## src/rtl/cim_gemv_sequencer.sv

```systemverilog
// cim_gemv_sequencer
// Sequences one matrix-vector product (M rows x K words) on the CIM core.
// For every word it reads the input word and then the weight word over SRAM
// port B, pairs them and presents them to the MAC array (one MAC word every
// two cycles). After the last word of a row it waits for the MAC result,
// offers it on a valid/ready port, then moves on to the next row.
//
// Ports
//   clk, rst                 rising-edge clock, synchronous active-high reset
//   start, abort             job control (start latches cfg_*)
//   cfg_m, cfg_k             rows, words per row
//   cfg_in_base              input vector base word address
//   cfg_w_base               weight base (row-major, rows contiguous)
//   cfg_out_base             result base address
//   busy, done, err          job status (done/err are 1-cycle pulses)
//   sram_en, sram_addr       port-B read request
//   sram_rdata               port-B data, one cycle after sram_en
//   mac_vld/first/last       MAC word strobe and row framing
//   mac_in, mac_w            input / weight word to the MAC
//   mac_res_vld, mac_res     row result from the MAC
//   res_valid/ready/data/addr  result hand-off to the consumer
//   perf_cycles              busy-cycle count, saturating
module cim_gemv_sequencer #(
  parameter int ADDR_W = 17,
  parameter int DATA_W = 32,
  parameter int ACC_W  = 32,
  parameter int DIM_W  = 16
) (
  input  logic              clk,
  input  logic              rst,
  input  logic              start,
  input  logic              abort,
  input  logic [DIM_W-1:0]  cfg_m,
  input  logic [DIM_W-1:0]  cfg_k,
  input  logic [ADDR_W-1:0] cfg_in_base,
  input  logic [ADDR_W-1:0] cfg_w_base,
  input  logic [ADDR_W-1:0] cfg_out_base,
  output logic              busy,
  output logic              done,
  output logic              err,
  output logic              sram_en,
  output logic [ADDR_W-1:0] sram_addr,
  input  logic [DATA_W-1:0] sram_rdata,
  output logic              mac_vld,
  output logic              mac_first,
  output logic              mac_last,
  output logic [DATA_W-1:0] mac_in,
  output logic [DATA_W-1:0] mac_w,
  input  logic              mac_res_vld,
  input  logic [ACC_W-1:0]  mac_res,
  output logic              res_valid,
  input  logic              res_ready,
  output logic [ACC_W-1:0]  res_data,
  output logic [ADDR_W-1:0] res_addr,
  output logic [31:0]       perf_cycles
);

  typedef enum logic [2:0] {IDLE, RD_IN, RD_W, WAIT_RES, OUT} state_t;

  state_t state, state_nxt;

  logic [DIM_W-1:0]  m_lat, k_lat, m_cnt, k_cnt;
  logic [ADDR_W-1:0] in_base, out_base, w_ptr;
  logic [DATA_W-1:0] in_p0;
  logic              vld_p0, first_p0, last_p0;

  logic start_ok, start_bad, abort_act, k_end, m_end, res_hs, beat_en;

  function automatic logic [31:0] sat_inc(input logic [31:0] v);
    return (v == 32'hFFFF_FFFF) ? v : v + 32'd1;
  endfunction

  assign start_ok  = (state == IDLE) && start && (cfg_m != '0) && (cfg_k != '0);
  assign start_bad = (state == IDLE) && start && ((cfg_m == '0) || (cfg_k == '0));
  assign abort_act = abort && (state != IDLE);
  assign k_end     = (k_cnt == k_lat - DIM_W'(1));
  assign m_end     = (m_cnt == m_lat - DIM_W'(1));
  assign res_hs    = res_valid && res_ready;
  assign beat_en   = vld_p0 && !abort_act;

  always_ff @(posedge clk) begin
    if (rst) state <= IDLE;
    else     state <= state_nxt;
  end

  always_comb begin
    state_nxt = state;
    sram_en   = 1'b0;
    sram_addr = '0;
    case (state)
      IDLE:     if (start_ok) state_nxt = RD_IN;
      RD_IN: begin
        sram_en   = 1'b1;
        sram_addr = in_base + ADDR_W'(k_cnt);
        state_nxt = RD_W;
      end
      RD_W: begin
        sram_en   = 1'b1;
        sram_addr = w_ptr;
        state_nxt = k_end ? WAIT_RES : RD_IN;
      end
      WAIT_RES: if (mac_res_vld) state_nxt = OUT;
      OUT:      if (res_hs) state_nxt = m_end ? IDLE : RD_IN;
      default:  state_nxt = IDLE;
    endcase
    if (abort_act) state_nxt = IDLE;
  end

  // Stage p0: input word captured at the end of RD_W; the weight word is
  // on sram_rdata during the following cycle.
  always_ff @(posedge clk) begin
    if (state == RD_W) in_p0 <= sram_rdata;
  end

  always_ff @(posedge clk) begin
    if (rst) begin
      m_lat       <= '0;
      k_lat       <= '0;
      m_cnt       <= '0;
      k_cnt       <= '0;
      in_base     <= '0;
      out_base    <= '0;
      w_ptr       <= '0;
      busy        <= 1'b0;
      done        <= 1'b0;
      err         <= 1'b0;
      perf_cycles <= '0;
      vld_p0      <= 1'b0;
      first_p0    <= 1'b0;
      last_p0     <= 1'b0;
      mac_vld     <= 1'b0;
      mac_first   <= 1'b0;
      mac_last    <= 1'b0;
      mac_in      <= '0;
      mac_w       <= '0;
      res_valid   <= 1'b0;
      res_data    <= '0;
      res_addr    <= '0;
    end else begin
      done   <= 1'b0;
      err    <= 1'b0;
      vld_p0 <= 1'b0;
      // Stage p1: pair input and weight into the MAC word.
      mac_vld   <= beat_en;
      mac_first <= beat_en && first_p0;
      mac_last  <= beat_en && last_p0;
      if (vld_p0) begin
        mac_in <= in_p0;
        mac_w  <= sram_rdata;
      end
      if (busy) perf_cycles <= sat_inc(perf_cycles);

      if (abort_act) begin
        busy      <= 1'b0;
        res_valid <= 1'b0;
      end else begin
        case (state)
          IDLE: begin
            if (start_ok) begin
              m_lat       <= cfg_m;
              k_lat       <= cfg_k;
              in_base     <= cfg_in_base;
              out_base    <= cfg_out_base;
              w_ptr       <= cfg_w_base;
              m_cnt       <= '0;
              k_cnt       <= '0;
              perf_cycles <= '0;
              busy        <= 1'b1;
            end else if (start_bad) begin
              err <= 1'b1;
            end
          end
          RD_W: begin
            vld_p0   <= 1'b1;
            first_p0 <= (k_cnt == '0);
            last_p0  <= k_end;
            // Rows are contiguous, so the weight pointer simply keeps
            // counting across row boundaries.
            w_ptr    <= w_ptr + ADDR_W'(1);
            if (!k_end) k_cnt <= k_cnt + DIM_W'(1);
          end
          WAIT_RES: begin
            if (mac_res_vld) begin
              res_valid <= 1'b1;
              res_data  <= mac_res;
              res_addr  <= out_base + ADDR_W'(m_cnt);
            end
          end
          OUT: begin
            if (res_hs) begin
              res_valid <= 1'b0;
              if (m_end) begin
                busy <= 1'b0;
                done <= 1'b1;
              end else begin
                m_cnt <= m_cnt + DIM_W'(1);
                k_cnt <= '0;
              end
            end
          end
          default: ;
        endcase
      end
    end
  end

endmodule
```

## config.mk

```make
export PLATFORM = ihp-sg13g2
export DESIGN_NAME = cim_gemv_sequencer
export DESIGN_NICKNAME = d
export VERILOG_FILES = /design/src/rtl/cim_gemv_sequencer.sv
export SDC_FILE = /design/constraint.sdc
export NUM_CORES = 1
export LEC_CHECK = 0
export BUFFER_PORTS_ARGS = -buffer_cell sg13g2_buf_2
export CAP_MARGIN = 30
export CORE_MARGIN = 22
export CORE_UTILIZATION = 44
export DETAILED_ROUTE_END_ITERATION = 16
export PLACE_DENSITY = 0.66
export SYNTH_ARGS = -nofsm -noshare
export SYNTH_HDL_FRONTEND = slang
export SYNTH_SLANG_ARGS = --single-unit
```

## constraint.sdc

```tcl
create_clock -name clk -period 2.2 [get_ports clk]
set_input_delay 0.44 -clock clk [delete_from_list [all_inputs] [get_ports clk]]
set_output_delay 0.44 -clock clk [all_outputs]
set_load 0.005 [all_outputs]
```

==> qor.yml, run 1 <==
outcome:
  outcome: "complete, but fails checks"
  violations: "negative setup slack"
worst_setup_path:
  worstPathRequired_ns: 1.76
  crit_buf_inv: 3
  critPathLaunchType: "flop"
  crit_type: "flop to output pin"
  cp_cell_sequence: "a22oi_1 > o21ai_1 > a21o_1 > nand3_1 > nand4_1 > nand3_1 > buf_2 > buf_1 > nand2_1 > nand2_1 > xnor2_1 > o21ai_1 > buf_2"
  worstPathMaxFanout: 4
  crit_family: "compound AO/OA/AOI/OAI gates"
  crit_arrival_ns: 1.95
  cp_slowest_cell: "dfrbpq_2"
  max_stage_delay_ns: 0.20
  crit_path_end_kind: "output pin"
yosys:
  ys.warnings.count: 1
  syn_inst: 1975
  ys_seq_area_share_pct: 49.1
  yosys.area.top_type_share_pct: 49.1
  yosysTopAreaCell: "dfrbpq_1"
  synthTopCellsByArea: "dfrbpq_1 49%, nand2_1 8.8%, a21oi_1 7.4%"
  syn_avg_cell_area_um2: 15.4
  synth_seq_cells: 305
  syn_area_um2: 30400
  synthDistinctLibCells: 34
layout:
  final_nets: 2782
  mostFrequentLayoutCells: "368 x nand2_1, 337 x buf_2, 305 x tiehi"
  instances_no_fill: 2630
  area_delta_synth_final_pct: 22.8
  multi_input_area_um2: 13400
  drive_above_1_share_pct: 15.5
  fillers: 3935
  final_common_cell: "nand2_1"
  n_antenna_cell: 0
  seqCellArea_um2: 14900
placement:
  place.gp.congestion: 0.548
  port_buffers: 322
  dp.cells: 2566
  dp_hpwl_um: 54900
timing:
  fin_skew_ns: 0.00704
  fin_crit_ns: 2.39
  drv_slew: 0
  worst_slew_pin_slew_ns: 0.327
  setup_viol: 5
  hold_viol_final: 0
  setup-tns-final_ns: -0.715
  layout_setup_ws_ns: -0.194
  rsz0062_at_grt: "yes"
  max_clock_freq_mhz: 418
  drv_fanout: 0
  period_share_pct: 109
  relSlewSlack_pct: 87.0
route:
  wl_per_cell_um: 25.5
  avgViaCountPerCell: 5.53
  initialDrtViolationCount: 757
  drcViolationCount: 0
  dr.pass1.iters: 4
  route.final.wire_length_um: 67200
  vias: 14600
  ant_nets: 0
power_and_ir_drop:
  powerDensity_nw_per_um2: 389
  finalPower_mw: 14.5
  p_leak_nw: 2110
  ir_drop_uv: 11100
clocking:
  cts_tree: "built"
  clock_sinks: 305
  htreeDepth: 3
  cts-buffers-inserted: 48
  clk_latency_ns: 0.31
  cts_buffer_depth: 3
  hold_buffers: 0
  root_buffer: "buf_8"
  path_clk_slew_ns: 0.03
global_routing:
  grt_pass1_wl_um: 102000
  overflow: 0
  grt_pass1_vias: 14800
  grt_util_all_layers_pct: 9.10
  grt_antenna_before_repair: 0
  grt_max_degree: 9
die:
  dieArea_um2: 94200
  die_w_um: 307
  die_h_um: 307
  coreArea_um2: 68500
  start_util_pct: 44.4
  tapCellCount: 0
  num_io_pins: 323
  placementRows: 69
hold_path:
  hold_class: "flop to flop"
flow_run:
  max_cap_violations: 0
[Yosys cell counts]
library cell and count:
and2_1 36, nor2b_2 1, nand3b_1 7, and3_1 11
buf_8 4, tiehi 1, a21o_1 19, a221oi_1 11
xor2_1 42, or4_1 4, nand2_1 369, a21oi_2 3
buf_2 21, mux2_1 46, inv_1 45, buf_1 193
dfrbpq_1 305, nand4_1 31, a21oi_1 247, nand2_2 1
or3_1 8, buf_4 12, xnor2_1 88, nor2b_1 21
a22oi_1 23, nor4_2 3, or2_1 25, and4_1 8
nand2b_1 75, nor4_1 28, nand3_1 38, o21ai_1 88
nor2_1 122, nor3_1 39
[through the flow]
step                worst slack (ns)  instance area, um2  utilization [%]  hold WS, ns
global placement               0.130               35200             51.3        0.268
global route                  -0.364               37400             54.6        0.246
detailed placement            0.0814               35200             51.3        0.268
finish                        -0.194               37400             54.6        0.269
floorplan                      0.219               32600                -        0.256
CTS                           -0.168               37300             54.5        0.258
[worst paths after layout]
path,start,to,slack [ns],cells after the start
worst min-delay path,first_p0$_SDFFE_PP0P_,mac_first$_SDFF_PP0_,0.27,1
worst max register to register,m_lat[2]$_SDFFE_PP0P_,m_cnt[14]$_SDFFE_PP0P_,0.14,12
worst min register to register,first_p0$_SDFFE_PP0P_,mac_first$_SDFF_PP0_,0.27,1
worst max-delay path,k_cnt[1]$_SDFFE_PP0P_,sram_addr[13],-0.19,13
[power breakdown]
group	total, mW	internal [mW]	switching, mW
Sequential	8.41	8.18	0.227
Clock	4.66	3.00	1.66
Combinational	1.47	0.669	0.801
Total	14.5	11.8	2.69
[registers in the layout, indices dropped and copies added (netlist names), 17 cells and up]
signal       flops
res_data        32
mac_in          32
mac_w           32
perf_cycles     32
res_addr        17
in_p0           32
out_base        17
in_base         17
w_ptr           17
[area by class of cell]
class                           count  area share, %
Tie cell                          305           5.92
Inverter                           45          0.656
Timing Repair Buffer              530           12.0
Sequential cell                   305           40.0
Clock inverter                      1         0.0146
Multi-Input combinational cell   1394           35.9
Clock buffer                       50           5.55
[routing by layer]
metal / GRT usage (%) / up-vias / routed length (um)
Metal1: - / 7759 / -
Metal2: 23.0 / 6563 / 36600
Metal3: 14.3 / 231 / 29300
Metal4: 0.0364 / 0 / 1280
Metal5: 0 / - / 0
[timing repair]
action | in CTS | in global routing
resized for setup | 4 | 8
hold endpoints to repair | 0 | 0
pin swaps | 13 | 15
setup buffers | 9 | 4
setup endpoints to repair | 4 | 39
[cells by family (layout without fill, tap and decap cells)]
family / count (synthesis) / count (layout) / synth area share [%]
AND/OR/NAND/NOR: 827 / 827 / 22.7
AO/OA/AOI/OAI: 391 / 391 / 12.3
flip-flops: 305 / 305 / 49.1
buffers and inverters: 275 / 626 / 6.92
XOR/XNOR: 130 / 130 / 6.20
multiplexers: 46 / 46 / 2.74
other: 1 / 305 / 0.0238
[worst register-to-register path, stage by stage (launching register included)]
cell	delay (ns)
dfrbpq_1	0.19
or4_1	0.21
or4_1	0.25
nor3_1	0.10
nand3b_1	0.10
nand3_1	0.16
nand4_1	0.09
buf_4	0.11
a21o_1	0.18
buf_1	0.18
nand2_1	0.13
or3_1	0.17
a21oi_1	0.07
Note: power is estimated with default switching activity, not from simulation.
==> run 2: changes to the inputs <==
SKIP_LAST_GASP = 1   (was unset)
==> qor.yml, run 2 (synthesized netlist as in run 1, its figures left out) <==
layout:
  final_common_cell: "nand2_1"
  fillers: 3935
  mostFrequentLayoutCells: "368 x nand2_1, 337 x buf_2, 305 x tiehi"
  final_core_util_pct: 54.6
  drive_above_1_share_pct: 15.5
  final_nets: 2782
  n_antenna_cell: 0
  instances_no_fill: 2630
  area_delta_synth_final_pct: 22.8
  finalInstanceArea_um2: 37400
clocking:
  clk_latency_ns: 0.31
  cts_buffer_depth: 3
  cts_tree: "built"
  hold_buffers: 0
  htreeDepth: 3
  path_clk_slew_ns: 0.03
  cts-buffers-inserted: 48
  root_buffer: "buf_8"
  clock_sinks: 305
route:
  initialDrtViolationCount: 731
  drcViolationCount: 0
  vias: 14600
  wl_per_cell_um: 25.6
  route.final.wire_length_um: 67200
  ant_nets: 0
  dr.pass1.iters: 4
  avgViaCountPerCell: 5.53
die:
  die_w_um: 307
  coreArea_um2: 68500
  dieArea_um2: 94200
  start_util_pct: 44.4
  num_io_pins: 323
  tapCellCount: 0
  placementRows: 69
  die_h_um: 307
timing:
  drv_fanout: 0
  hold_viol_final: 0
  max_clock_freq_mhz: 417
  setup_viol: 5
  fin_skew_ns: 0.00706
  worst_slew_pin_slew_ns: 0.327
  drv_slew: 0
  rsz0062_at_grt: "yes"
  period_share_pct: 109
  relSlewSlack_pct: 87.0
  fin_crit_ns: 2.40
  layout_setup_ws_ns: -0.200
  setup-tns-final_ns: -0.732
worst_setup_path:
  cp.depth: 13
  worstPathMaxFanout: 4
  rr_endpoint: "m_cnt[14]$_SDFFE_PP0P_"
  crit_family: "compound AO/OA/AOI/OAI gates"
  max_stage_delay_ns: 0.20
  worstPathRequired_ns: 1.76
  r2r_start: "m_lat[2]$_SDFFE_PP0P_"
  crit_type: "flop to output pin"
  critPathLaunchType: "flop"
  reg2reg_depth: 12
  crit_arrival_ns: 1.96
  cp_slowest_cell: "dfrbpq_2"
  crit_path_end_kind: "output pin"
  crit_buf_inv: 3
  cp_cell_sequence: "a22oi_1 > o21ai_1 > a21o_1 > nand3_1 > nand4_1 > nand3_1 > buf_2 > buf_1 > nand2_1 > nand2_1 > xnor2_1 > o21ai_1 > buf_2"
  r2r_slack_ns: 0.14
placement:
  dp_hpwl_um: 54900
  placed_cell_area_um2: 35200
  port_buffers: 322
  place.gp.congestion: 0.548
  dp.cells: 2566
global_routing:
  grt_antenna_before_repair: 0
  grt_pass1_vias: 14800
  grt_pass1_wl_um: 102000
  overflow: 0
  grt_util_all_layers_pct: 9.10
  grt_max_degree: 9
hold_path:
  hold_class: "flop to flop"
  min_path_cells: 1
  holdCritStartpoint: "first_p0$_SDFFE_PP0P_"
  holdPathEnd: "mac_first$_SDFF_PP0_"
power_and_ir_drop:
  ir_drop_uv: 11100
  p_leak_nw: 2110
  powerDensity_nw_per_um2: 389
flow_run:
  max_cap_violations: 0
outcome:
  violations: "negative setup slack"
  outcome: "complete, but fails checks"
## run 2: cell counts in the layout (fill, tap and decap cells not counted)
Identical to the previous run, type by type.
## run 2: worst max path at each step
| stage | from | to |
|---|---|---|
| final | k_cnt[1]$_SDFFE_PP0P_ | sram_addr[13] |
| after CTS | k_cnt[0]$_SDFFE_PP0P_ | sram_addr[13] |
| after global placement | cfg_m[10] | k_cnt[6]$_SDFFE_PP0P_ |
| after detailed placement | m_lat[2]$_SDFFE_PP0P_ | k_cnt[10]$_SDFFE_PP0P_ |
| after global routing | k_cnt[1]$_SDFFE_PP0P_ | sram_addr[13] |
| after floorplan | k_lat[0]$_SDFFE_PP0P_ | k_cnt[15]$_SDFFE_PP0P_ |
## run 2: timing repair
action                                  CTS  global route
endpoints found under the setup margin    4            39
pin swaps                                12            15
setup buffers                             9             4
gates resized for setup                   4             8
## run 2: report_power, final
part | switching, mW | total, mW | internal (mW)
clock network | 1.66 | 4.66 | 3.00
registers | 0.228 | 8.41 | 8.18
logic | 0.801 | 1.47 | 0.669
## run 2: final cells by class
cell class | instances | area (um2) | area share, %
sequential | 305 | 14900 | 40.0
timing repair buffer | 530 | 4480 | 12.0
clock inverter | 1 | 5.44 | 0.0146
clock buffer | 50 | 2070 | 5.55
tie | 305 | 2210 | 5.92
inverter | 45 | 245 | 0.656
multi-input combinational | 1394 | 13400 | 35.9
## run 2: through the flow
step	hold slack (ns)	setup WS [ns]	power (mW)
global route	0.246	-0.364	15.0
global placement	0.268	0.130	9.88
finish	0.269	-0.200	14.5
CTS	0.258	-0.168	14.6
detailed placement	0.268	0.0814	9.92
floorplan	0.256	0.219	9.47
## run 2: worst reg2reg max path, delay by kind of cell (launching register included)
kind                   cells  stage delay, ns
and+or+nand+nor            8            1.21
DFF                        1            0.19
AOI/OAI and AO/OA          2            0.25
buffers and inverters      2            0.29
## run 2: routing by layer
metal	GRT usage [%]	wire (um)
Metal3	14.3	29300
Metal5	0	0
Metal2	23.0	36700
Metal4	0.0364	1220
==> run 3: changes to the inputs <==
PLACE_DENSITY = 0.76   (was 0.66)
SKIP_LAST_GASP = unset   (was 1)
==> qor.yml, run 3 (synthesized netlist as in run 1, its figures left out) <==
die:
  start_util_pct: 44.4
  dieArea_um2: 94200
  die_w_um: 307
  die_h_um: 307
  tapCellCount: 0
  coreArea_um2: 68500
  placementRows: 69
  num_io_pins: 323
clocking:
  cts_tree: "built"
  root_buffer: "buf_8"
  htreeDepth: 3
  cts_buffer_depth: 3
  clock_sinks: 305
  cts-buffers-inserted: 48
  path_clk_slew_ns: 0.03
  clk_latency_ns: 0.32
global_routing:
  grt_pass1_vias: 14600
  grt_max_degree: 9
  grt_util_all_layers_pct: 9.12
  grt_pass1_wl_um: 102000
  grt_antenna_before_repair: 0
  overflow: 0
timing:
  setup_viol: 6
  max_clock_freq_mhz: 421
  drv_slew: 0
  period_share_pct: 108
  rsz0062_at_grt: "yes"
  fin_skew_ns: 0.0114
  setup-tns-final_ns: -0.643
  relSlewSlack_pct: 88.5
  drv_fanout: 0
  fin_crit_ns: 2.37
  layout_setup_ws_ns: -0.174
  hold_viol_final: 0
  worst_slew_pin_slew_ns: 0.289
power_and_ir_drop:
  p_leak_nw: 2140
  ir_drop_uv: 7060
  powerDensity_nw_per_um2: 390
route:
  wl_metal4_um: 2380
  ant_nets: 0
  dr.pass1.iters: 5
  avgViaCountPerCell: 5.63
  initialDrtViolationCount: 868
  metal2Wirelength_um: 36300
  vias: 14800
  dr_wl_metal3_um: 29000
  route.final.wire_length_um: 67800
  wl_per_cell_um: 25.8
  drcViolationCount: 0
layout:
  final_common_cell: "nand2_1"
  multi_input_area_um2: 13500
  final_nets: 2773
  fillers: 3817
  drive_above_1_share_pct: 16.1
  mostFrequentLayoutCells: "368 x nand2_1, 340 x buf_2, 305 x tiehi"
  n_antenna_cell: 0
  final_core_util_pct: 54.6
  seqCellArea_um2: 15000
  instances_no_fill: 2621
  area_delta_synth_final_pct: 22.8
worst_setup_path:
  crit_arrival_ns: 1.93
  r2r_slack_ns: 0.14
  crit_buf_inv: 1
  max_stage_delay_ns: 0.21
  crit_path_end_kind: "output pin"
  critPathLaunchType: "flop"
  worstPathMaxFanout: 4
  cp_slowest_cell: "a221oi_1"
  rr_endpoint: "k_cnt[5]$_SDFFE_PP0P_"
  crit_type: "flop to output pin"
  crit_family: "compound AO/OA/AOI/OAI gates"
  r2r_start: "m_lat[0]$_SDFFE_PP0P_"
  cp_cell_sequence: "a22oi_1 > o21ai_1 > a21o_1 > nand3_1 > nand4_1 > nand3_1 > a221oi_1 > nor2_2 > xnor2_1 > o21ai_1 > buf_2"
  reg2reg_depth: 14
  worstPathRequired_ns: 1.76
placement:
  dp.cells: 2548
  dp_hpwl_um: 55000
  pre_cts_slack_ns: -0.0899
  port_buffers: 322
  place.gp.congestion: 0.567
outcome:
  outcome: "complete, but fails checks"
  violations: "negative setup slack"
hold_path:
  min_path_cells: 1
  holdCritStartpoint: "first_p0$_SDFFE_PP0P_"
  hold_class: "flop to flop"
  holdPathEnd: "mac_first$_SDFF_PP0_"
flow_run:
  max_cap_violations: 0
## run 3: worst max path at each step
stage / start / end / slack [ns] / cells past startpoint
2_1_floorplan: k_lat[0]$_SDFFE_PP0P_ / k_cnt[15]$_SDFFE_PP0P_ / 0.22 / 14
3_3_place_gp: m_lat[0]$_SDFFE_PP0P_ / k_cnt[13]$_SDFFE_PP0P_ / 0.08 / 11
3_5_place_dp: m_lat[0]$_SDFFE_PP0P_ / k_cnt[13]$_SDFFE_PP0P_ / -0.09 / 11
4_1_cts: k_cnt[1]$_SDFFE_PP0P_ / sram_addr[14] / -0.15 / 11
5_1_grt: in_base[3]$_SDFFE_PP0P_ / sram_addr[14] / -0.30 / 11
6_report: k_cnt[1]$_SDFFE_PP0P_ / sram_addr[14] / -0.17 / 11
## run 3: repair_timing
| action | CTS | global route |
|---|---|---|
| pin swaps | 22 | 25 |
| setup buffers | 32 | 8 |
| endpoints found under the setup margin | 20 | 53 |
| resized for setup | 10 | 15 |
| hold buffers | 0 | 0 |
## run 3: area by class of cell
type	count	share of cell area, %
Inverter	45	0.655
Sequential cell	305	40.0
Clock inverter	1	0.0146
Tie cell	305	5.92
Multi-Input combinational cell	1394	36.0
Clock buffer	50	5.54
Timing Repair Buffer	521	11.8
## run 3: power by group
| part | switching, mW | internal (mW) |
|---|---|---|
| logic | 0.809 | 0.673 |
| clock network | 1.66 | 3.00 |
| registers | 0.242 | 8.18 |
| total | 2.71 | 11.9 |
## run 3: layer usage
layer	global-route usage [%]	share of wire, %
Metal3	13.9	43
Metal2	23.4	54
Metal5	0	0
Metal4	0.219	3.5
## run 3: worst register-to-register path, stage delays in order, from the launching register on
cell and delay, ns:
dfrbpq_1 0.21, or4_1 0.26, buf_2 0.12, or4_1 0.21, nor2_1 0.10, a21o_1 0.09, nand3_1 0.10, nand4_1 0.08
buf_4 0.11, o21ai_1 0.06, buf_2 0.11, buf_1 0.09, nor4_1 0.20, xnor2_1 0.14, nor2_1 0.05
## run 3: metrics by stage
stage	hold WS (ns)	area (um2)	total power, mW
global placement	0.269	35000	9.85
finish	0.270	37400	14.6
floorplan	0.256	32600	9.47
global route	0.242	37400	15.0
CTS	0.258	37300	14.6
detailed placement	0.271	35000	9.91
